Note: the PDK is modified. The flow below ran on ASAP7 with modified .lib files, in which the cells' delays, pin capacitances and power were randomly rescaled. The results are therefore not those of the original ASAP7. The other PDK files (.lef, .gds, wire RC) are unchanged.

**config.mk**
```make
export PLATFORM = asap7
export DESIGN_NAME = hazard_ctrl
export DESIGN_NICKNAME = d
export VERILOG_FILES = /design/src/rtl/hazard_ctrl.sv
export SDC_FILE = /design/constraint.sdc
export NUM_CORES = 1
export LEC_CHECK = 0
export BC_NLDM_LIB_FILES = /design/modified/asap7sc7p5t_AO_RVT_FF_nldm_211120.lib /design/modified/asap7sc7p5t_INVBUF_RVT_FF_nldm_220122.lib /design/modified/asap7sc7p5t_OA_RVT_FF_nldm_211120.lib /design/modified/asap7sc7p5t_SIMPLE_RVT_FF_nldm_211120.lib /design/modified/asap7sc7p5t_SEQ_RVT_FF_nldm_220123.lib
export BUFFER_PORTS_ARGS = -buffer_cell BUFx2_ASAP7_75t_R
export CAP_MARGIN = 20
export CORE_MARGIN = 3
export CORE_UTILIZATION = 41
export CORNER = BC
export DETAILED_ROUTE_END_ITERATION = 8
export HOLD_SLACK_MARGIN = 3.0
export PLACE_DENSITY_LB_ADDON = 0.05
export REMOVE_ABC_BUFFERS = 1
export SYNTH_ARGS = -nofsm -noshare
export SYNTH_HDL_FRONTEND = slang
export SYNTH_SLANG_ARGS = --single-unit
```
**constraint.sdc**
```tcl
# times in ps, capacitances in fF
create_clock -name clk -period 390 [get_ports clk]
set_input_delay 78 -clock clk [delete_from_list [all_inputs] [get_ports clk]]
set_output_delay 78 -clock clk [all_outputs]
set_load 1 [all_outputs]
```
**src/rtl/hazard_ctrl.sv**
```systemverilog
// hazard_ctrl
//   Hazard and control unit for the five-stage MIPS pipeline. It covers the
//   hazards that operand forwarding cannot resolve:
//     - load-use dependencies on the instruction in EX,
//     - HI/LO consumers and new mult/div while the multiply/divide unit is busy,
//     - wrong-path instructions behind a taken branch.
//   It also tracks the multiply/divide operation in flight and counts stall
//   cycles in a saturating counter.
//
// Ports
//   clk             clock
//   rst_n           synchronous active-low reset
//   ID_Rs, ID_Rt    source registers of the ID instruction
//   ID_useRs/Rt     ID instruction really reads Rs / Rt
//   ID_isMD         ID instruction is mult/multu/div/divu
//   ID_readsHiLo    ID instruction is mfhi/mflo
//   EX_memRead      EX instruction is a load
//   EX_Rd           destination register of the EX instruction
//   EX_branchTaken  branch in EX resolved taken
//   PC_write        PC update enable
//   IFID_write      IF/ID write enable
//   IFID_flush      clear IF/ID to a nop
//   IDEX_flush      load a bubble into ID/EX
//   md_start        one-cycle issue pulse to the multiply/divide unit
//   md_busy         multiply/divide operation in flight
//   md_done         last busy cycle, HI/LO written at the end of it
//   stall_cnt       saturating count of stall cycles since reset
//
// States
//   state  | meaning
//   -------+---------------------------------------------------------------
//   S_IDLE | no multiply/divide operation in flight
//   S_BUSY | operation in flight; mdc counts down to 0, mdc==0 is the done cycle

module hazard_ctrl #(
  parameter int unsigned MD_LATENCY = 4,
  parameter int unsigned CNT_W      = 16
) (
  input  logic             clk,
  input  logic             rst_n,
  input  logic [4:0]       ID_Rs,
  input  logic [4:0]       ID_Rt,
  input  logic             ID_useRs,
  input  logic             ID_useRt,
  input  logic             ID_isMD,
  input  logic             ID_readsHiLo,
  input  logic             EX_memRead,
  input  logic [4:0]       EX_Rd,
  input  logic             EX_branchTaken,
  output logic             PC_write,
  output logic             IFID_write,
  output logic             IFID_flush,
  output logic             IDEX_flush,
  output logic             md_start,
  output logic             md_busy,
  output logic             md_done,
  output logic [CNT_W-1:0] stall_cnt
);

  typedef enum logic {
    S_IDLE = 1'b0,
    S_BUSY = 1'b1
  } state_e;

  localparam logic [3:0]       MDC_RELOAD = 4'(MD_LATENCY - 1);
  localparam logic [CNT_W-1:0] CNT_MAX    = {CNT_W{1'b1}};

  state_e           state_q, state_d;
  logic [3:0]       mdc_q, mdc_d;
  logic [CNT_W-1:0] cnt_q, cnt_d;

  logic load_use;
  logic md_haz;
  logic mdc_tc;
  logic stall_now;

  // Hazard detection
  assign mdc_tc   = (mdc_q == 4'd0);

  assign load_use = EX_memRead && (EX_Rd != 5'd0) &&
                    ((ID_useRs && (EX_Rd == ID_Rs)) ||
                     (ID_useRt && (EX_Rd == ID_Rt)));

  // Only consumers of HI/LO (or a new MD op) wait; in the done cycle the
  // result lands at the end of the cycle and forwarding-free reads are safe.
  assign md_haz   = (state_q == S_BUSY) && !mdc_tc && (ID_isMD || ID_readsHiLo);

  assign md_busy  = (state_q == S_BUSY);
  assign md_done  = (state_q == S_BUSY) && mdc_tc;

  // Pipeline control, first matching rule wins
  always_comb begin
    PC_write   = 1'b1;
    IFID_write = 1'b1;
    IFID_flush = 1'b0;
    IDEX_flush = 1'b0;
    md_start   = 1'b0;
    stall_now  = 1'b0;

    if (!rst_n) begin
      PC_write   = 1'b0;
      IFID_write = 1'b0;
      IFID_flush = 1'b1;
      IDEX_flush = 1'b1;
    end else if (EX_branchTaken) begin
      // ID holds a wrong-path instruction: squash it, never stall or issue.
      IFID_flush = 1'b1;
      IDEX_flush = 1'b1;
    end else if (load_use || md_haz) begin
      PC_write   = 1'b0;
      IFID_write = 1'b0;
      IDEX_flush = 1'b1;
      stall_now  = 1'b1;
    end else if (ID_isMD) begin
      md_start   = 1'b1;
    end
  end

  // Multiply/divide tracking; an op in flight is older than any branch in EX,
  // so a flush never cancels it.
  always_comb begin
    state_d = state_q;
    mdc_d   = mdc_q;

    case (state_q)
      S_IDLE: begin
        if (md_start) begin
          state_d = S_BUSY;
          mdc_d   = MDC_RELOAD;
        end
      end
      S_BUSY: begin
        if (!mdc_tc) begin
          mdc_d = mdc_q - 4'd1;
        end else if (md_start) begin
          // back-to-back issue in the done cycle, no idle gap
          mdc_d = MDC_RELOAD;
        end else begin
          state_d = S_IDLE;
        end
      end
      default: begin
        state_d = S_IDLE;
        mdc_d   = 4'd0;
      end
    endcase
  end

  // Stall counter, saturating
  always_comb begin
    cnt_d = cnt_q;
    if (stall_now && (cnt_q != CNT_MAX)) begin
      cnt_d = cnt_q + 1'b1;
    end
  end

  always_ff @(posedge clk) begin
    if (!rst_n) begin
      state_q <= S_IDLE;
      mdc_q   <= 4'd0;
      cnt_q   <= '0;
    end else begin
      state_q <= state_d;
      mdc_q   <= mdc_d;
      cnt_q   <= cnt_d;
    end
  end

  assign stall_cnt = cnt_q;

endmodule

```
**asap7_excerpts/config.mk**
```make
# From asap7/config.mk (excerpt)
# A value set with ?= is a default, which the design's own settings replace.
export DONT_USE_CELLS          = *x1p*_ASAP7* *xp*_ASAP7*
export DONT_USE_CELLS          += SDF* ICG*
export PLACE_DENSITY ?= 0.60
export MIN_ROUTING_LAYER       ?= M2
export MIN_CLK_ROUTING_LAYER   ?= M4
export MAX_ROUTING_LAYER       ?= M7
```
**asap7_excerpts/tech.lef**
```lef
# From asap7/lef/asap7_tech_1x_201209.lef (excerpt)
LAYER M2
  TYPE ROUTING ;
  DIRECTION HORIZONTAL ;
  WIDTH 0.018 ;
  PITCH 0.045 0.036 ;
END M2
LAYER M3
  TYPE ROUTING ;
  DIRECTION VERTICAL ;
  PITCH 0.036 ;
  WIDTH 0.018 ;
END M3
LAYER M4
  TYPE ROUTING ;
  DIRECTION HORIZONTAL ;
  PITCH 0.048 ;
  WIDTH 0.024 ;
END M4
LAYER M5
  TYPE ROUTING ;
  DIRECTION VERTICAL ;
  PITCH 0.048 ;
  WIDTH 0.024 ;
END M5
LAYER M6
  TYPE ROUTING ;
  DIRECTION HORIZONTAL ;
  PITCH 0.064 ;
  WIDTH 0.032 ;
END M6
LAYER M7
  TYPE ROUTING ;
  DIRECTION VERTICAL ;
  PITCH 0.064 ;
  WIDTH 0.032 ;
  TYPE ROUTING ;
  DIRECTION VERTICAL ;
END M7
# From asap7/lef/asap7sc7p5t_28_R_1x_220121a.lef (excerpt)
SITE asap7sc7p5t
  CLASS CORE ;
  SIZE 0.054 BY 0.270 ;
END asap7sc7p5t
```
**asap7_excerpts/setRC.tcl**
```tcl
# From asap7/setRC.tcl (excerpt)
# kohm/um and fF/um, for estimates until the routed wires are extracted.
set_layer_rc -layer M2 -resistance 4.62311E-02 -capacitance 1.84542E-01
set_layer_rc -layer M3 -resistance 3.63251E-02 -capacitance 1.53955E-01
set_layer_rc -layer M4 -resistance 2.03083E-02 -capacitance 1.89434E-01
set_layer_rc -layer M5 -resistance 1.93005E-02 -capacitance 1.71593E-01
set_layer_rc -layer M6 -resistance 1.18619E-02 -capacitance 1.76146E-01
set_layer_rc -layer M7 -resistance 1.25311E-02 -capacitance 1.47030E-01
set_wire_rc -signal -resistance 3.23151E-02 -capacitance 1.73323E-01
set_wire_rc -clock -resistance 5.13971E-02 -capacitance 1.44549E-01
```
**asap7_excerpts/modified/cells.lib**
```liberty
/* modified .lib: these are not the original PDK's values */
/* Excerpt of the modified library that the flow read. Cells: for some kinds of gate, the type with
   the most instances after synthesis of run 1. It also covers part of the worst setup path after
   synthesis of run 1. Some of that path's arcs have their delay table, with only the index points
   near the path's slews and loads. Where several tables fit an arc's edges, the slowest sets its
   delay; tables that set no delay on this path are left out. Further tables are examples, with
   their first few index points only. All files have the units and conditions of the first. Other
   cells, attributes and tables are omitted. */
/* /design/modified/asap7sc7p5t_AO_RVT_FF_nldm_211120.lib (modified) */
library (asap7sc7p5t_AO_RVT_FF_nldm_211120) {
  delay_model : table_lookup;
  capacitive_load_unit (1,ff);
  leakage_power_unit : "1pW";
  time_unit : "1ps";
  voltage_unit : "1V";
  nom_voltage : 0.77;
  lu_table_template (delay_template_7x7_x1) {
    variable_1 : input_net_transition;
    variable_2 : total_output_net_capacitance;
  }
  cell (AO21x1_ASAP7_75t_R) {
    area : 0.08748;
    leakage_power () {
      value : 87.7562;
    }
    pin (Y) {
      direction : output;
      function : "(A1 * A2) + (B)";
    }
    pin (A1) {
      direction : input;
      capacitance : 0.576607;
    }
    pin (A2) {
      direction : input;
      capacitance : 0.589781;
    }
    pin (B) {
      direction : input;
      capacitance : 0.590051;
    }
  }
  cell (AO22x2_ASAP7_75t_R) {
    area : 0.1458;
    pin (Y) {
      direction : output;
      function : "(A1 * A2) + (B1 * B2)";
      timing () {
        related_pin : "A1";
        timing_sense : positive_unate;
        timing_type : combinational;
        when : "(A2 * !B1 * !B2)";
        cell_rise (delay_template_7x7_x1) {
          index_1 ("5, 10, 20");
          index_2 ("1.44, 2.88");
          values ( \
            "27.5312, 31.7554", \
            "29.1265, 33.3452", \
            "32.2591, 36.4742" \
          );
        }
      }
    }
    pin (A1) {
      direction : input;
      capacitance : 0.532615;
    }
    pin (A2) {
      direction : input;
      capacitance : 0.578872;
    }
    pin (B1) {
      direction : input;
      capacitance : 0.566724;
    }
    pin (B2) {
      direction : input;
      capacitance : 0.603352;
    }
  }
  cell (AOI21x1_ASAP7_75t_R) {
    area : 0.11664;
    pin (Y) {
      direction : output;
      function : "(!A1 * !B) + (!A2 * !B)";
      timing () {
        related_pin : "A2";
        timing_sense : negative_unate;
        timing_type : combinational;
        cell_fall (delay_template_7x7_x1) {
          index_1 ("10, 20, 40, 80");
          index_2 ("5.76, 11.52");
          values ( \
            "28.4269, 47.3684", \
            "31.7909, 50.7538", \
            "37.6568, 57.1402", \
            "46.2142, 68.9332" \
          );
        }
      }
    }
    pin (A1) {
      direction : input;
      capacitance : 1.153;
    }
    pin (A2) {
      direction : input;
      capacitance : 1.01349;
    }
    pin (B) {
      direction : input;
      capacitance : 1.15471;
    }
  }
}
/* /design/modified/asap7sc7p5t_INVBUF_RVT_FF_nldm_220122.lib (modified) */
library (asap7sc7p5t_INVBUF_RVT_FF_nldm_211120) {
  lu_table_template (delay_template_7x7_x1) {
    variable_1 : input_net_transition;
    variable_2 : total_output_net_capacitance;
  }
  cell (BUFx2_ASAP7_75t_R) {
    area : 0.0729;
    leakage_power () {
      value : 86.9786;
    }
    pin (Y) {
      direction : output;
      function : "A";
      timing () {
        related_pin : "A";
        timing_sense : positive_unate;
        timing_type : combinational;
        cell_fall (delay_template_7x7_x1) {
          index_1 ("10, 20");
          index_2 ("1.44, 2.88, 5.76");
          values ( \
            "18.3403, 21.039, 25.6582", \
            "22.1535, 24.8629, 29.4853" \
          );
        }
      }
    }
    pin (A) {
      direction : input;
      capacitance : 0.502027;
    }
  }
  cell (INVx1_ASAP7_75t_R) {
    area : 0.04374;
    leakage_power () {
      value : 28.0499;
    }
    pin (Y) {
      direction : output;
      function : "!A";
      timing () {
        related_pin : "A";
        timing_sense : negative_unate;
        timing_type : combinational;
        cell_rise (delay_template_7x7_x1) {
          index_1 ("5, 10, 20");
          index_2 ("0.72, 1.44");
          values ( \
            "6.641, 9.16615", \
            "8.53086, 11.3164", \
            "11.2054, 14.9054" \
          );
        }
      }
    }
    pin (A) {
      direction : input;
      capacitance : 0.704227;
    }
  }
}
/* /design/modified/asap7sc7p5t_OA_RVT_FF_nldm_211120.lib (modified) */
library (asap7sc7p5t_OA_RVT_FF_nldm_211120) {
  lu_table_template (delay_template_7x7_x1) {
    variable_1 : input_net_transition;
    variable_2 : total_output_net_capacitance;
  }
  power_lut_template (power_template_7x7_x1) {
    variable_1 : input_transition_time;
    variable_2 : total_output_net_capacitance;
  }
  cell (OA21x2_ASAP7_75t_R) {
    area : 0.10206;
    leakage_power () {
      value : 152.727;
    }
    pin (Y) {
      direction : output;
      function : "(A1 * B) + (A2 * B)";
      timing () {
        related_pin : "A2";
        timing_sense : positive_unate;
        timing_type : combinational;
        cell_fall (delay_template_7x7_x1) {
          index_1 ("20, 40, 80");
          index_2 ("1.44, 2.88");
          values ( \
            "29.3772, 32.7524", \
            "35.8501, 39.3659", \
            "45.194, 48.8843" \
          );
        }
      }
      internal_power () {
        related_pin : "B";
        when : "(!A1 * A2)";
        rise_power (power_template_7x7_x1) {
          index_1 ("5, 10, 20");
          index_2 ("1.44, 2.88, 5.76");
          values ( \
            "0.364815, 0.381698, 0.400511", \
            "0.354902, 0.370664, 0.390477", \
            "0.346911, 0.35819, 0.365138" \
          );
        }
      }
    }
    pin (A1) {
      direction : input;
      capacitance : 0.531787;
    }
    pin (A2) {
      direction : input;
      capacitance : 0.557701;
    }
    pin (B) {
      direction : input;
      capacitance : 0.547236;
    }
  }
}
/* /design/modified/asap7sc7p5t_SIMPLE_RVT_FF_nldm_211120.lib (modified) */
library (asap7sc7p5t_SIMPLE_RVT_FF_nldm_250407) {
  lu_table_template (delay_template_7x7) {
    variable_1 : input_net_transition;
    variable_2 : total_output_net_capacitance;
  }
  power_lut_template (power_template_7x7) {
    variable_1 : input_transition_time;
    variable_2 : total_output_net_capacitance;
  }
  cell (AND2x2_ASAP7_75t_R) {
    area : 0.08748;
    cell_leakage_power : 106.926;
    leakage_power () {
      value : 106.926;
    }
    pin (Y) {
      direction : output;
      function : "(A * B)";
    }
    pin (A) {
      direction : input;
      capacitance : 0.639046;
    }
    pin (B) {
      direction : input;
      capacitance : 0.652022;
    }
  }
  cell (AND4x1_ASAP7_75t_R) {
    area : 0.10206;
    pin (Y) {
      direction : output;
      function : "(A * B * C * D)";
      timing () {
        related_pin : "D";
        timing_sense : positive_unate;
        timing_type : combinational;
        cell_rise (delay_template_7x7) {
          index_1 ("5, 10");
          index_2 ("0.72, 1.44");
          values ( \
            "38.127, 43.2372", \
            "39.1836, 44.2889" \
          );
        }
      }
    }
    pin (A) {
      direction : input;
      capacitance : 0.743077;
    }
    pin (B) {
      direction : input;
      capacitance : 0.693661;
    }
    pin (C) {
      direction : input;
      capacitance : 0.691685;
    }
    pin (D) {
      direction : input;
      capacitance : 0.711963;
    }
  }
  cell (NAND2x2_ASAP7_75t_R) {
    area : 0.1458;
    cell_leakage_power : 124.14;
    leakage_power () {
      value : 124.14;
    }
    pin (Y) {
      direction : output;
      function : "(!A) + (!B)";
      timing () {
        related_pin : "A";
        timing_sense : negative_unate;
        timing_type : combinational;
        cell_rise (delay_template_7x7) {
          index_1 ("5, 10, 20");
          index_2 ("1.44, 2.88, 5.76");
          values ( \
            "14.0181, 17.6902, 24.8181", \
            "17.0145, 20.7089, 27.8822", \
            "22.2499, 26.6719, 34.1558" \
          );
        }
      }
    }
    pin (A) {
      direction : input;
      capacitance : 2.47693;
    }
    pin (B) {
      direction : input;
      capacitance : 2.62168;
    }
  }
  cell (NOR2x1_ASAP7_75t_R) {
    area : 0.08748;
    cell_leakage_power : 43.1205;
    leakage_power () {
      value : 43.1205;
    }
    pin (Y) {
      direction : output;
      function : "(!A * !B)";
      timing () {
        related_pin : "A";
        timing_sense : negative_unate;
        timing_type : combinational;
        cell_rise (delay_template_7x7) {
          index_1 ("5, 10, 20");
          index_2 ("0.72, 1.44");
          values ( \
            "6.93307, 8.86336", \
            "8.1784, 10.1703", \
            "9.78279, 12.1577" \
          );
        }
      }
    }
    pin (A) {
      direction : input;
      capacitance : 0.926024;
    }
    pin (B) {
      direction : input;
      capacitance : 0.938561;
    }
  }
  cell (OR3x1_ASAP7_75t_R) {
    area : 0.08748;
    cell_leakage_power : 64.798;
    leakage_power () {
      value : 64.798;
    }
    pin (Y) {
      direction : output;
      function : "(A) + (B) + (C)";
      timing () {
        related_pin : "A";
        timing_sense : positive_unate;
        timing_type : combinational;
        cell_rise (delay_template_7x7) {
          index_1 ("5, 10, 20");
          index_2 ("0.72, 1.44");
          values ( \
            "10.8842, 13.152", \
            "12.4175, 14.6882", \
            "14.5118, 16.8152" \
          );
        }
      }
    }
    pin (A) {
      direction : input;
      capacitance : 0.810582;
    }
    pin (B) {
      direction : input;
      capacitance : 0.760352;
    }
    pin (C) {
      direction : input;
      capacitance : 0.801372;
    }
  }
  cell (XNOR2x2_ASAP7_75t_R) {
    area : 0.16038;
    cell_leakage_power : 174.432;
    leakage_power () {
      value : 174.432;
    }
    pin (Y) {
      direction : output;
      function : "(A * B) + (!A * !B)";
      timing () {
        related_pin : "A";
        timing_sense : non_unate;
        timing_type : combinational;
        cell_rise (delay_template_7x7) {
          index_1 ("5, 10");
          index_2 ("1.44, 2.88, 5.76");
          values ( \
            "24.4677, 27.1432, 31.9467", \
            "25.831, 28.5129, 33.3116" \
          );
        }
      }
      internal_power () {
        related_pin : "B";
        rise_power (power_template_7x7) {
          index_1 ("5, 10");
          index_2 ("1.44, 2.88");
          values ( \
            "1.8322, 1.86112", \
            "1.8147, 1.84188" \
          );
        }
      }
    }
    pin (A) {
      direction : input;
      capacitance : 1.10388;
    }
    pin (B) {
      direction : input;
      capacitance : 1.03463;
    }
  }
}
/* /design/modified/asap7sc7p5t_SEQ_RVT_FF_nldm_220123.lib (modified) */
library (asap7sc7p5t_SEQ_RVT_FF_nldm_220123) {
  lu_table_template (delay_template_7x7) {
    variable_1 : input_net_transition;
    variable_2 : total_output_net_capacitance;
  }
  power_lut_template (passive_power_template_7x1) {
    variable_1 : input_transition_time;
  }
  cell (DFFHQNx1_ASAP7_75t_R) {
    area : 0.2916;
    leakage_power () {
      value : 221.526;
    }
    pin (QN) {
      direction : output;
      function : "IQN";
      timing () {
        related_pin : "CLK";
        timing_sense : non_unate;
        timing_type : rising_edge;
        cell_rise (delay_template_7x7) {
          index_1 ("5, 10");
          index_2 ("0.72, 1.44");
          values ( \
            "50.9699, 56.0002", \
            "53.345, 58.3151" \
          );
        }
      }
    }
    pin (CLK) {
      direction : input;
      capacitance : 0.495909;
      internal_power () {
        when : "(!D * !QN)";
        fall_power (passive_power_template_7x1) {
          index_1 ("5, 10, 20");
          values ( \
            "0.868626, 0.861615, 0.855374" \
          );
        }
      }
    }
    pin (D) {
      direction : input;
      capacitance : 0.590282;
    }
    ff (IQN,IQNN) {
      clocked_on : "CLK";
      next_state : "!D";
    }
  }
}
```
Results with the modified .lib:
# Word-level counts from Yosys, hierarchy flattened
# Cells that the tools add are included.
word_totals:
  ff_bits: 21
  in_bits: 23
  out_inout_bits: 23
classes:
  add_sub_neg: 2
  n_eq_ne: 3
  n_mux: 20
  n_bitwise: 1
  n_reduce_logical: 14
ops:
  columns: ["operator", "n"]
  rows:
  - ["$add 16x1->16 const B", 1]
  - ["$mux 1", 16]
  - ["$ne 16x16->1 const B", 1]
  - ["$eq 5x5->1", 2]
  - ["$logic_and 1x1->1", 8]
  - ["$mux 4", 2]
  - ["$pmux 4 s2", 1]
  - ["$reduce_bool 5->1", 1]
  - ["$logic_not 4->1", 1]
  - ["$sub 4x1->4 const B", 1]
  - ["$logic_or 1x1->1", 3]
  - ["$pmux 1 s2", 1]
  - ["$logic_not 1->1", 1]
  - ["$not 1->1", 1]

# Longest topological paths before layout
# Gate-level depths: netlist of run 1.
logic_depth:
  depth_word: 11
  ltp_mapped: 8
  ltp_nobuf: 7

# Worst setup path before layout of run 1
# No wires, ideal clock.
synth_timing:
  path_type: "input -> output"
  startpoint: "in EX_Rd[0]"
  endpoint: "out PC_write"
  arrival_ps: 270.5
  setup_slack_ps: 41.5
  path_stages: 6
  n_path_buf: 1
  path_cell_list: "XNOR2x2 -> AND4x1 -> AO22x2 -> AOI21x1 -> OA21x2 -> BUFx2"
synth_via:
  elab_chain_len: 8
  word_cells_on_any_way: 12
synth_lines:
  columns: ["element", "line", "text"]
  rows:
  - ["start, declared", "48", "input logic [4:0] EX_Rd,"]
  - ["$eq 5x5->1 (on tied branches)", "81, 82", null]
  - ["$logic_and 1x1->1 (on tied branches)", "81, 82", null]
  - ["$logic_or 1x1->1", "81", "((ID_useRs && (EX_Rd == ID_Rs)) ||"]
  - ["$logic_and 1x1->1 (*)", "80", "assign load_use = EX_memRead && (EX_Rd != 5'd0) &&"]
  - ["$logic_or 1x1->1 (*)", "109", "end else if (load_use || md_haz) begin"]
  - ["$mux 1 (*) (3 in series)", null, null]
  - ["end, declared", "50", "output logic PC_write,"]
# Mark *: on every way between the ends. The rest lies on a longest branch, timed or not.

# Worst setup path after layout of run 1
layout_timing:
  startpoint: "reg mdc_q[3]"
  endpoint: "out md_start"
layout_via:
  elab_chain_len: 8
layout_lines:
  columns: ["element", "line", "text"]
  rows:
  - ["start, declared", "69", "logic [3:0] mdc_q, mdc_d;"]
  - ["start signal, assigned", "164", "mdc_q <= mdc_d;"]
  - ["$logic_not 4->1", "78", "assign mdc_tc = (mdc_q == 4'd0);"]
  - ["$logic_not 1->1", null, null]
  - ["$logic_and 1x1->1 (2 in series)", "86", "assign md_haz = (state_q == S_BUSY) && !mdc_tc && (ID_isMD || ID_readsHiLo);"]
  - ["$logic_or 1x1->1", "109", null]
  - ["$mux 1", "109", null]
  - ["$mux 1", "105", "end else if (EX_branchTaken) begin"]
  - ["$mux 1", "100", "if (!rst_n) begin"]
  - ["end, declared", "54", "output logic md_start,"]
# No other way between the ends.

# Use of the excerpt's cells after synthesis of run 1
synth_cell_usage:
  columns: ["cell", "n", "area_um2"]
  rows:
  - ["INVx1", 22, 0.962]
  - ["DFFHQNx1", 21, 6.124]
  - ["XNOR2x2", 12, 1.925]
  - ["OA21x2", 11, 1.123]
  - ["AND2x2", 10, 0.875]
  - ["NOR2x1", 9, 0.787]
  - ["AO21x1", 8, 0.700]
  - ["OR3x1", 7, 0.612]
  - ["BUFx2", 6, 0.437]
  - ["NAND2x2", 4, 0.583]
  - ["AND4x1", 3, 0.306]
  - ["AOI21x1", 2, 0.233]
  - ["AO22x2", 1, 0.146]
  - ["other types (20)", 46, 5.365]
  - ["all cells", 162, 20.179]

# Worst setup path after synthesis of run 1, arc by arc
# No wires, ideal clock.
synth_path_start:
  path_type: "input -> output"
  port_arrival_ps: 78.0
synth_arcs:
  columns: ["cell", "arc", "edges", "input_transition_ps", "fanout", "load_fF", "cell_delay_ps"]
  rows:
  - ["XNOR2x2", "A to Y", "fall to rise", 0.0, 1, 0.71, 21.8]
  - ["AND4x1", "D to Y", "rise to rise", 8.1, 1, 0.53, 37.4]
  - ["AO22x2", "A1 to Y", "rise to rise", 16.4, 3, 2.60, 34.5]
  - ["AOI21x1", "A2 to Y", "rise to fall", 20.7, 7, 7.63, 38.1]
  - ["OA21x2", "A2 to Y", "fall to fall", 64.1, 2, 1.50, 41.6]
  - ["BUFx2", "A to Y", "fall to fall", 13.9, 1, 1.00, 19.0]
synth_path_end:
  arrival_ps: 270.5
  required_ps: 312.0
  setup_slack_ps: 41.5

Results with the modified .lib:
==> out/qor.csv, run 1 <==
metric,value,unit
synth_area_per_cell,0.125,um2
grt_use_m4,3.02,%
crit_fanout,4,
pwr_density_cell,6690,nW/um2
die_h,13.0,um
setup_violations,0,
final_common_cell,BUFx2,
synth_area,20.2,um2
io_pins,46,
cts_tree,done,
cp-start-kind,flip-flop,
grt-busiest-layer,M3,
numPortBuffers,45,
tightest_slew,97.2,ps
m4_wirelength,69,um
grt_use_m3,6.46,%
min_period,380,ps
crit_path_end_kind,primary output,
routed_wl,493,um
m3_length,216,um
hold_viol,0,
cts_sinks,21,
drtIter0Drc,30,
synth-seq-cells,21,
cts.clk_slew.worst_paths,33,ps
initial_core_util,42.9,%
r2r_slack,29,ps
core-area,47.0,um2
grt_usage,3.53,%
max_stage_delay,75,ps
fin_util,54.2,%
place_congestion,0.533,
vias,1562,
relSlewSlack,69.6,%
fin_nets,239,
fp.dieW,13.0,um
diodes,0,
place_hpwl,411,um
final_cell_mix,"47 x BUFx2, 22 x INVx1, 21 x DFFHQNx1",
dp.cells,251,
syn_to_final_growth,26.2,%
slew_viol_final,0,
crit_type,reg -> out,
wl_m2,166,um
outcome,finished clean,
synth_cell_type_count,33,
timing.fmax,2630,MHz
stdcell_count,265,
grt_max_degree,23,
post-route-period-util,97.5,%
finClkSkew,3.67,ps
crit_chain,AND4x2 > NOR2x1 > OA21x2 > AOI21x1 > BUFx6f > NAND2x2 > INVx2 > BUFx3,
detail_route.vias_per_cell,5.89,
drc,0,
path_buf_inv,3,
design_area,25.5,um2
htree_levels,1,
use_m2,6.11,%
grt_pass1_wl,755,um
place_ws,13.0,ps
cp.arrival,302,ps
max_cap_violations,0,
setup_ws,9.70,ps
crit_slowest_cell,DFFHQNx1,
fillCellCount,282,
drive_gt1_share,54.4,%
seq_area_frac_synth,30.3,%
syn_inst,162,
final_antenna_net_count,0,
clk_latency,43,ps
grt.overflow.total,0,
ir_drop,1690,uV
cts_buffer_depth,2,
wire_per_inst,1.86,um
first_pass_iters,2,
cts_buffers,3,
dieArea,169,um2
grt_pass1_vias,1478,
postPlaceCellArea,24.2,um2
yosysWarnings,1,
cellLeakagePower,19.8,nW
postCtsHoldBufs,0,
cpLargestDelayFamily,simple AND/OR/NAND/NOR gates,
required,312,ps
num_rows,25,
hold_path.class,reg -> reg,
cts-root-buf,BUFx2,
==> cell usage after synthesis, drive strengths merged <==
| cell | number | area, um2 |
|---|---|---|
| XNOR2 | 12 | 1.92 |
| OA211 | 3 | 0.350 |
| AND4 | 6 | 0.656 |
| AND2 | 10 | 0.875 |
| OR5 | 3 | 0.350 |
| INV | 24 | 1.08 |
| OR2 | 3 | 0.262 |
| AO21 | 10 | 0.904 |
| OAI21 | 3 | 0.350 |
| NAND3 | 1 | 0.160 |
| OR3 | 7 | 0.612 |
| BUF | 9 | 0.933 |
| NOR3 | 1 | 0.160 |
| NOR2 | 9 | 0.787 |
| DFFHQN | 21 | 6.12 |
| AND3 | 10 | 0.919 |
| NAND2 | 7 | 0.846 |
| AOI211 | 3 | 0.525 |
| AO32 | 1 | 0.117 |
| AO22 | 1 | 0.146 |
| OR4 | 3 | 0.306 |
| AOI21 | 2 | 0.233 |
| AO31 | 1 | 0.233 |
| AOI221 | 1 | 0.204 |
| OA21 | 11 | 1.12 |
==> per-stage QoR <==
stage | power (mW) | TNS (ps) | hold slack [ps]
after global placement | 0.134 | 0 | 62.8
final | 0.170 | 0 | 66.7
after global routing | 0.174 | -0.347 | 70.3
after CTS | 0.169 | -0.188 | 67.0
after floorplan | 0.122 | 0 | 61.2
after detailed placement | 0.134 | 0 | 63.9
==> worst paths after layout <==
kind,cells past startpoint,from,endpoint
min,1,stall_cnt[15],stall_cnt[15]
max,8,mdc_q[3],md_start
min reg2reg,1,stall_cnt[15],stall_cnt[15]
max reg2reg,7,mdc_q[3],stall_cnt[5]
==> metal layers <==
metal | vias up | part of all wire, %
M1 | 652 | -
M2 | 813 | 34
M3 | 69 | 44
M4 | 28 | 14
M5 | 0 | 8.1
M6 | 0 | 0
M7 | - | 0
==> logic make-up after synthesis <==
group           count (synthesis)  share of synthesized area, %
simple gates                   60                          29.4
compound gates                 36                          20.7
buf+inv                        33                          9.97
flops                          21                          30.3
xor+xnor                       12                          9.54
==> cell type report <==
class	instances	area, um2	share of cell area [%]
Inverter	24	1.08	4.24
Sequential cell	21	6.12	24.0
Clock buffer	3	0.219	0.859
Multi-Input combinational cell	108	12.0	47.3
Timing Repair Buffer	58	4.49	17.6
Clock inverter	1	0.0583	0.229
Tap cell	50	1.46	5.72
==> sequential cells by signal, indices dropped and copies added (netlist names) <==
| signal | count |
|---|---|
| md_busy | 1 |
| mdc_q | 4 |
| stall_cnt | 16 |
==> report_power, final <==
| part | internal (mW) | switching [mW] | total, mW |
|---|---|---|---|
| Clock | 0.0119 | 0.0262 | 0.0381 |
| Sequential | 0.0972 | 0.000722 | 0.0979 |
| Combinational | 0.0221 | 0.0123 | 0.0345 |
| Total | 0.131 | 0.0393 | 0.170 |
==> what timing repair did <==
action / in CTS / in global routing
setup endpoints to repair: 4 / 4
pin swaps: 1 / 0
resized for setup: 1 / 0
setup buffers: 3 / 7
No activity file was read; power rests on OpenSTA's default activity.
==> run 2, diff against run 1 <==
Settings changed: CELL_PAD_IN_SITES_DETAIL_PLACEMENT from default to 1, CELL_PAD_IN_SITES_GLOBAL_PLACEMENT from default to 2, CORE_UTILIZATION 41 to 32.
Results with the modified .lib:
==> run 2 against run 1 <==
Sequential share of layout area is 0.082 points lower. Hold slack gained 1.2 ps. Total power rose by 0.68%. Clock power is 4% higher. Non-clock buffer count down 1. Core utilization decreased by 11 points. Global-route usage shrank 0.087 points. Largest power group unchanged.
==> out/qor.csv, run 2 (synthesized netlist as in run 1, its figures left out) <==
metric,value,unit,change
clk_latency,43,ps,about the same
grt_pass1_wl,849,um,+12%
hold_start,stall_cnt[15],,
cp-start-kind,flip-flop,,
hold_path.class,reg -> reg,,
setup_ws,15.5,ps,+5.83 ps
grt_pass1_vias,1623,,+9.8%
tightest_slew,90.1,ps,-7.12 ps
max_stage_delay,71,ps,-5 ps
r2r_end,stall_cnt[12],,
grt.overflow.total,0,,unchanged
r2r_slack,41,ps,+12 ps
core-area,59.6,um2,+27%
rr_worst_depth,7,,unchanged
dp.cells,259,,+3.2%
m3_length,228,um,+5.6%
wl_m2,179,um,+7.8%
place_ws,9.15,ps,-3.87 ps
cts_buffer_depth,2,,unchanged
io_pins,46,,unchanged
min_period,374,ps,-5.83 ps
post-route-period-util,96.0,%,-1.5 points
final_common_cell,BUFx2,,
diodes,0,,unchanged
slew_viol_final,0,,unchanged
max_cap_violations,0,,unchanged
routed_wl,536,um,+8.7%
setup_violations,0,,unchanged
relSlewSlack,71.8,%,+2.2 points
crit_chain,AND4x2 > NOR2x1 > OA21x2 > AOI21x1 > BUFx6f > NAND2x2 > INVx2 > BUFx2,,
crit_slowest_cell,DFFHQNx1,,
cp.arrival,296,ps,-6 ps
place_hpwl,461,um,+12%
largest_reg_flops,16,,unchanged
drtIter0Drc,19,,-37%
drive_gt1_share,54.2,%,-0.21 points
grt_max_degree,24,,+4.3%
syn_to_final_growth,26.7,%,
crit_path_end_kind,primary output,,
fp.dieW,13.9,um,+7.1%
fin_nets,238,,-0.42%
final_antenna_net_count,0,,unchanged
htree_levels,1,,unchanged
path_buf_inv,3,,unchanged
grt_usage,3.44,%,-0.087 points
r2r_start,mdc_q[2],,
crit_fanout,5,,+1
pwr_density_cell,6710,nW/um2,+0.34%
stdcell_count,270,,+1.9%
first_pass_iters,2,,unchanged
min_to,stall_cnt[15],,
detail_route.vias_per_cell,5.63,,-4.5%
finalPower,172,uW,+0.68%
holdPathStages,1,,unchanged
num_rows,28,,+12%
hold_viol,0,,unchanged
place_congestion,0.514,,-3.5%
numPortBuffers,45,,unchanged
vias,1520,,-2.7%
cpLargestDelayFamily,simple AND/OR/NAND/NOR gates,,
initial_core_util,33.9,%,-9.1 points
required,312,ps,about the same
wire_per_inst,1.99,um,+6.7%
cellLeakagePower,19.7,nW,-0.75%
final_cell_mix,"49 x BUFx2, 22 x INVx1, 21 x DFFHQNx1",,
dieArea,194,um2,+15%
ir_drop,1400,uV,-17%
crit_type,reg -> out,,
cts_sinks,21,,unchanged
drc,0,,unchanged
ctsResizeCount,0,,-1
cts.clk_slew.worst_paths,32,ps,about the same
cts_tree,done,,
cts_buffers,3,,unchanged
m4_wirelength,94,um,+36%
finClkSkew,2.79,ps,-0.879 ps
cts-root-buf,BUFx2,,
timing.fmax,2670,MHz,+1.6%
die_h,13.9,um,+7.1%
outcome,finished clean,,
-- run 2: how the worst max path moves through the flow --
stage / start / end / slack [ps] / depth (start not counted)
floorplan: EX_Rd[0] / IDEX_flush / 52 / 5
global placement: EX_Rd[0] / IDEX_flush / 11 / 7
detailed placement: EX_Rd[0] / IDEX_flush / 9 / 7
CTS: mdc_q[2] / md_start / 8 / 8
global route: mdc_q[2] / md_start / -0.007 / 8
finish: mdc_q[2] / md_start / 16 / 8
-- run 2: final cells by class --
type	count	area (um2)
fillers	420	34.0
multi-input cells	108	12.0
flip-flops and latches	21	6.12
repair buffers	57	4.39
well taps	56	1.63
inverters	24	1.08
clock buffers	4	0.292
-- run 2: per-layer routing --
layer | GRT usage (%) | vias up | share of wire (%)
M7 | 0 | - | 0
M1 | - | 650 | -
M4 | 3.72 | 24 | 18
M5 | 1.47 | 0 | 6.2
M3 | 6.14 | 57 | 43
M6 | 0 | 0 | 0
M2 | 5.75 | 789 | 33
-- run 2: report_power, final --
| part | internal [mW] | switching (mW) | leakage, nW | total [mW] |
|---|---|---|---|---|
| registers | 0.0972 | 0.000584 | 5.09 | 0.0977 |
| clock network | 0.0143 | 0.0252 | 0.174 | 0.0395 |
| logic | 0.0219 | 0.0124 | 14.4 | 0.0343 |
-- run 2: stage by stage --
step / area [um2] / hold slack [ps] / util [%] / setup TNS, ps
6_report: 25.6 / 67.8 / 42.9 / 0
5_1_grt: 25.6 / 72.3 / 42.9 / -0.00686
4_1_cts: 25.3 / 69.6 / 42.4 / 0
3_5_place_dp: 24.6 / 66.6 / 41.3 / 0
3_3_place_gp: 24.6 / 63.2 / 41.3 / 0
2_1_floorplan: 19.2 / 61.2 / - / 0
-- run 2: timing repair --
item / in CTS / in global routing
endpoints found under the setup margin: 4 / 2
pin swaps: 0 / 1
endpoints found under the hold margin: 0 / 0
hold buffers: 0 / 0
setup buffers: 4 / 3
==> run 3, diff against run 2 <==
Clock period 390 ps to 370 ps, I/O delays scaled along.
Results with the modified .lib:
==> run 3 against run 2 <==
Combinational power is 5% higher. Non-clock buffer count did not move. Sequential share of layout area shrank 0.082 points. Clock-buffer cell count decreased by 1. Via count up 1.4%. Highest routed layer unchanged. Total power rose by 4.2%. Hold slack worse by 1.3 ps. Sequential cell count is the same. Global-route usage fell by 0.088 points. Clock power is essentially flat. First-iteration DRC count did not move. Critical path depth is the same. Largest power group unchanged.
==> out/qor.csv, run 3 (synthesized netlist as in run 1, its figures left out) <==
metric,value,unit,change
outcome,finished clean,,
max_cap_violations,0,,unchanged
vias,1542,,+1.4%
pwr_density_cell,6970,nW/um2,+3.9%
place_congestion,0.527,,+2.6%
dieArea,194,um2,unchanged
dp.cells,262,,+1.2%
crit_slowest_cell,DFFHQNx1,,
cts-root-buf,BUFx2,,
die_h,13.9,um,unchanged
crit_type,reg -> out,,
postCtsHoldBufs,0,,unchanged
final_cell_mix,"45 x BUFx2, 22 x INVx1, 21 x DFFHQNx1",,
final_common_cell,BUFx2,,
wire_per_inst,1.95,um,-1.7%
final_antenna_net_count,0,,unchanged
crit_path_end_kind,primary output,,
max_stage_delay,68,ps,-3 ps
core-area,59.6,um2,unchanged
cp.arrival,289,ps,-7 ps
largest_reg_flops,16,,unchanged
drc,0,,unchanged
slew_viol_final,0,,unchanged
detail_route.vias_per_cell,5.71,,+1.4%
cts.clk_slew.worst_paths,34,ps,+2 ps
crit_fanout,5,,unchanged
syn_to_final_growth,27.1,%,
num_rows,28,,unchanged
required,296,ps,-16 ps
htree_levels,1,,unchanged
m3_length,235,um,+3.1%
stdcell_count,270,,unchanged
postPlaceCellArea,24.9,um2,+1.3%
cts_tree,done,,
place_hpwl,451,um,-2.2%
path_buf_inv,3,,unchanged
hold_path.class,reg -> reg,,
grt_pass1_wl,840,um,-1.1%
m4_wirelength,103,um,+9.6%
cts_buffer_depth,2,,unchanged
post-route-period-util,98.2,%,
crit_chain,AND4x2 > NOR2x1 > OA21x2 > AOI21x1 > BUFx6f > NAND2x2 > INVx2 > BUFx3,,
min_period,363,ps,
relSlewSlack,79.4,%,+7.6 points
ir_drop,1490,uV,+6.8%
routed_wl,527,um,-1.7%
diodes,0,,unchanged
cp-start-kind,flip-flop,,
rsz0062_at_grt,yes,,
wl_m2,173,um,-3.4%
drive_gt1_share,54.2,%,unchanged
fp.dieW,13.9,um,unchanged
first_pass_iters,3,,+1
design_area,25.6,um2,+0.34%
fillCellCount,403,,-4.0%
timing.fmax,2750,MHz,
cts_buffers,3,,unchanged
initial_core_util,33.9,%,unchanged
clk_latency,44,ps,about the same
drtIter0Drc,19,,unchanged
tightest_slew,65.8,ps,-24.3 ps
hold_viol,0,,unchanged
grt.overflow.total,0,,unchanged
grt_max_degree,19,,-21%
grt_pass1_vias,1610,,-0.80%
numPortBuffers,45,,unchanged
io_pins,46,,unchanged
cellLeakagePower,19.8,nW,+0.46%
setup_violations,0,,unchanged
grt_usage,3.35,%,-0.088 points
fin_nets,238,,unchanged
holdWs,66.6,ps,-1.27 ps
cts_sinks,21,,unchanged
cpLargestDelayFamily,simple AND/OR/NAND/NOR gates,,
finClkSkew,4.47,ps,+1.68 ps
finalPower,179,uW,+4.2%
[run 3: cell types whose count changed in the layout (fill, tap and decap cells not counted), sizes merged]
cell / change
BUF: -1
INV: +1
[run 3: path summary, 6_finish.rpt]
check / slack (ps) / to / from / depth (start not counted)
max: 7 / md_start / mdc_q[2] / 8
min: 67 / stall_cnt[15] / stall_cnt[15] / 1
max reg2reg: 41 / stall_cnt[13] / stall_cnt[4] / 6
min reg2reg: 67 / stall_cnt[15] / stall_cnt[15] / 1
[run 3: per-stage QoR]
step | TNS, ps | setup slack (ps) | util (%)
floorplan | 0 | 38.2 | -
global placement | 0 | 4.56 | 41.8
detailed placement | 0 | 2.91 | 41.8
CTS | 0 | 0.785 | 42.8
global route | -9.85 | -4.46 | 43.0
finish | 0 | 6.67 | 43.0
[run 3: timing repair]
action	CTS	global route
setup buffers	3	1
pin swaps	0	2
endpoints found under the setup margin	4	4
resized for setup	0	3
[run 3: area by class of cell]
class / count / area (um2) / area share, %
timing repair buffer: 57 / 4.49 / 17.5
inverter: 24 / 1.08 / 4.21
clock buffer: 3 / 0.219 / 0.853
multi-input combinational: 108 / 12.0 / 47.0
sequential: 21 / 6.12 / 23.9
tap: 56 / 1.63 / 6.37
clock inverter: 1 / 0.0583 / 0.227
[run 3: report_power, final]
| part | internal [mW] | switching (mW) | total, mW |
|---|---|---|---|
| Combinational | 0.0230 | 0.0130 | 0.0360 |
| Sequential | 0.102 | 0.000609 | 0.103 |
| Clock | 0.0125 | 0.0273 | 0.0398 |
| Total | 0.138 | 0.0410 | 0.179 |
[run 3: per-layer routing]
layer | vias up | track usage [%] | part of all wire, %
M7 | - | 0 | 0
M3 | 64 | 6.20 | 45
M1 | 650 | - | -
M5 | 0 | 0.702 | 2.8
M2 | 809 | 5.75 | 33
M6 | 0 | 0 | 0
M4 | 19 | 3.88 | 20
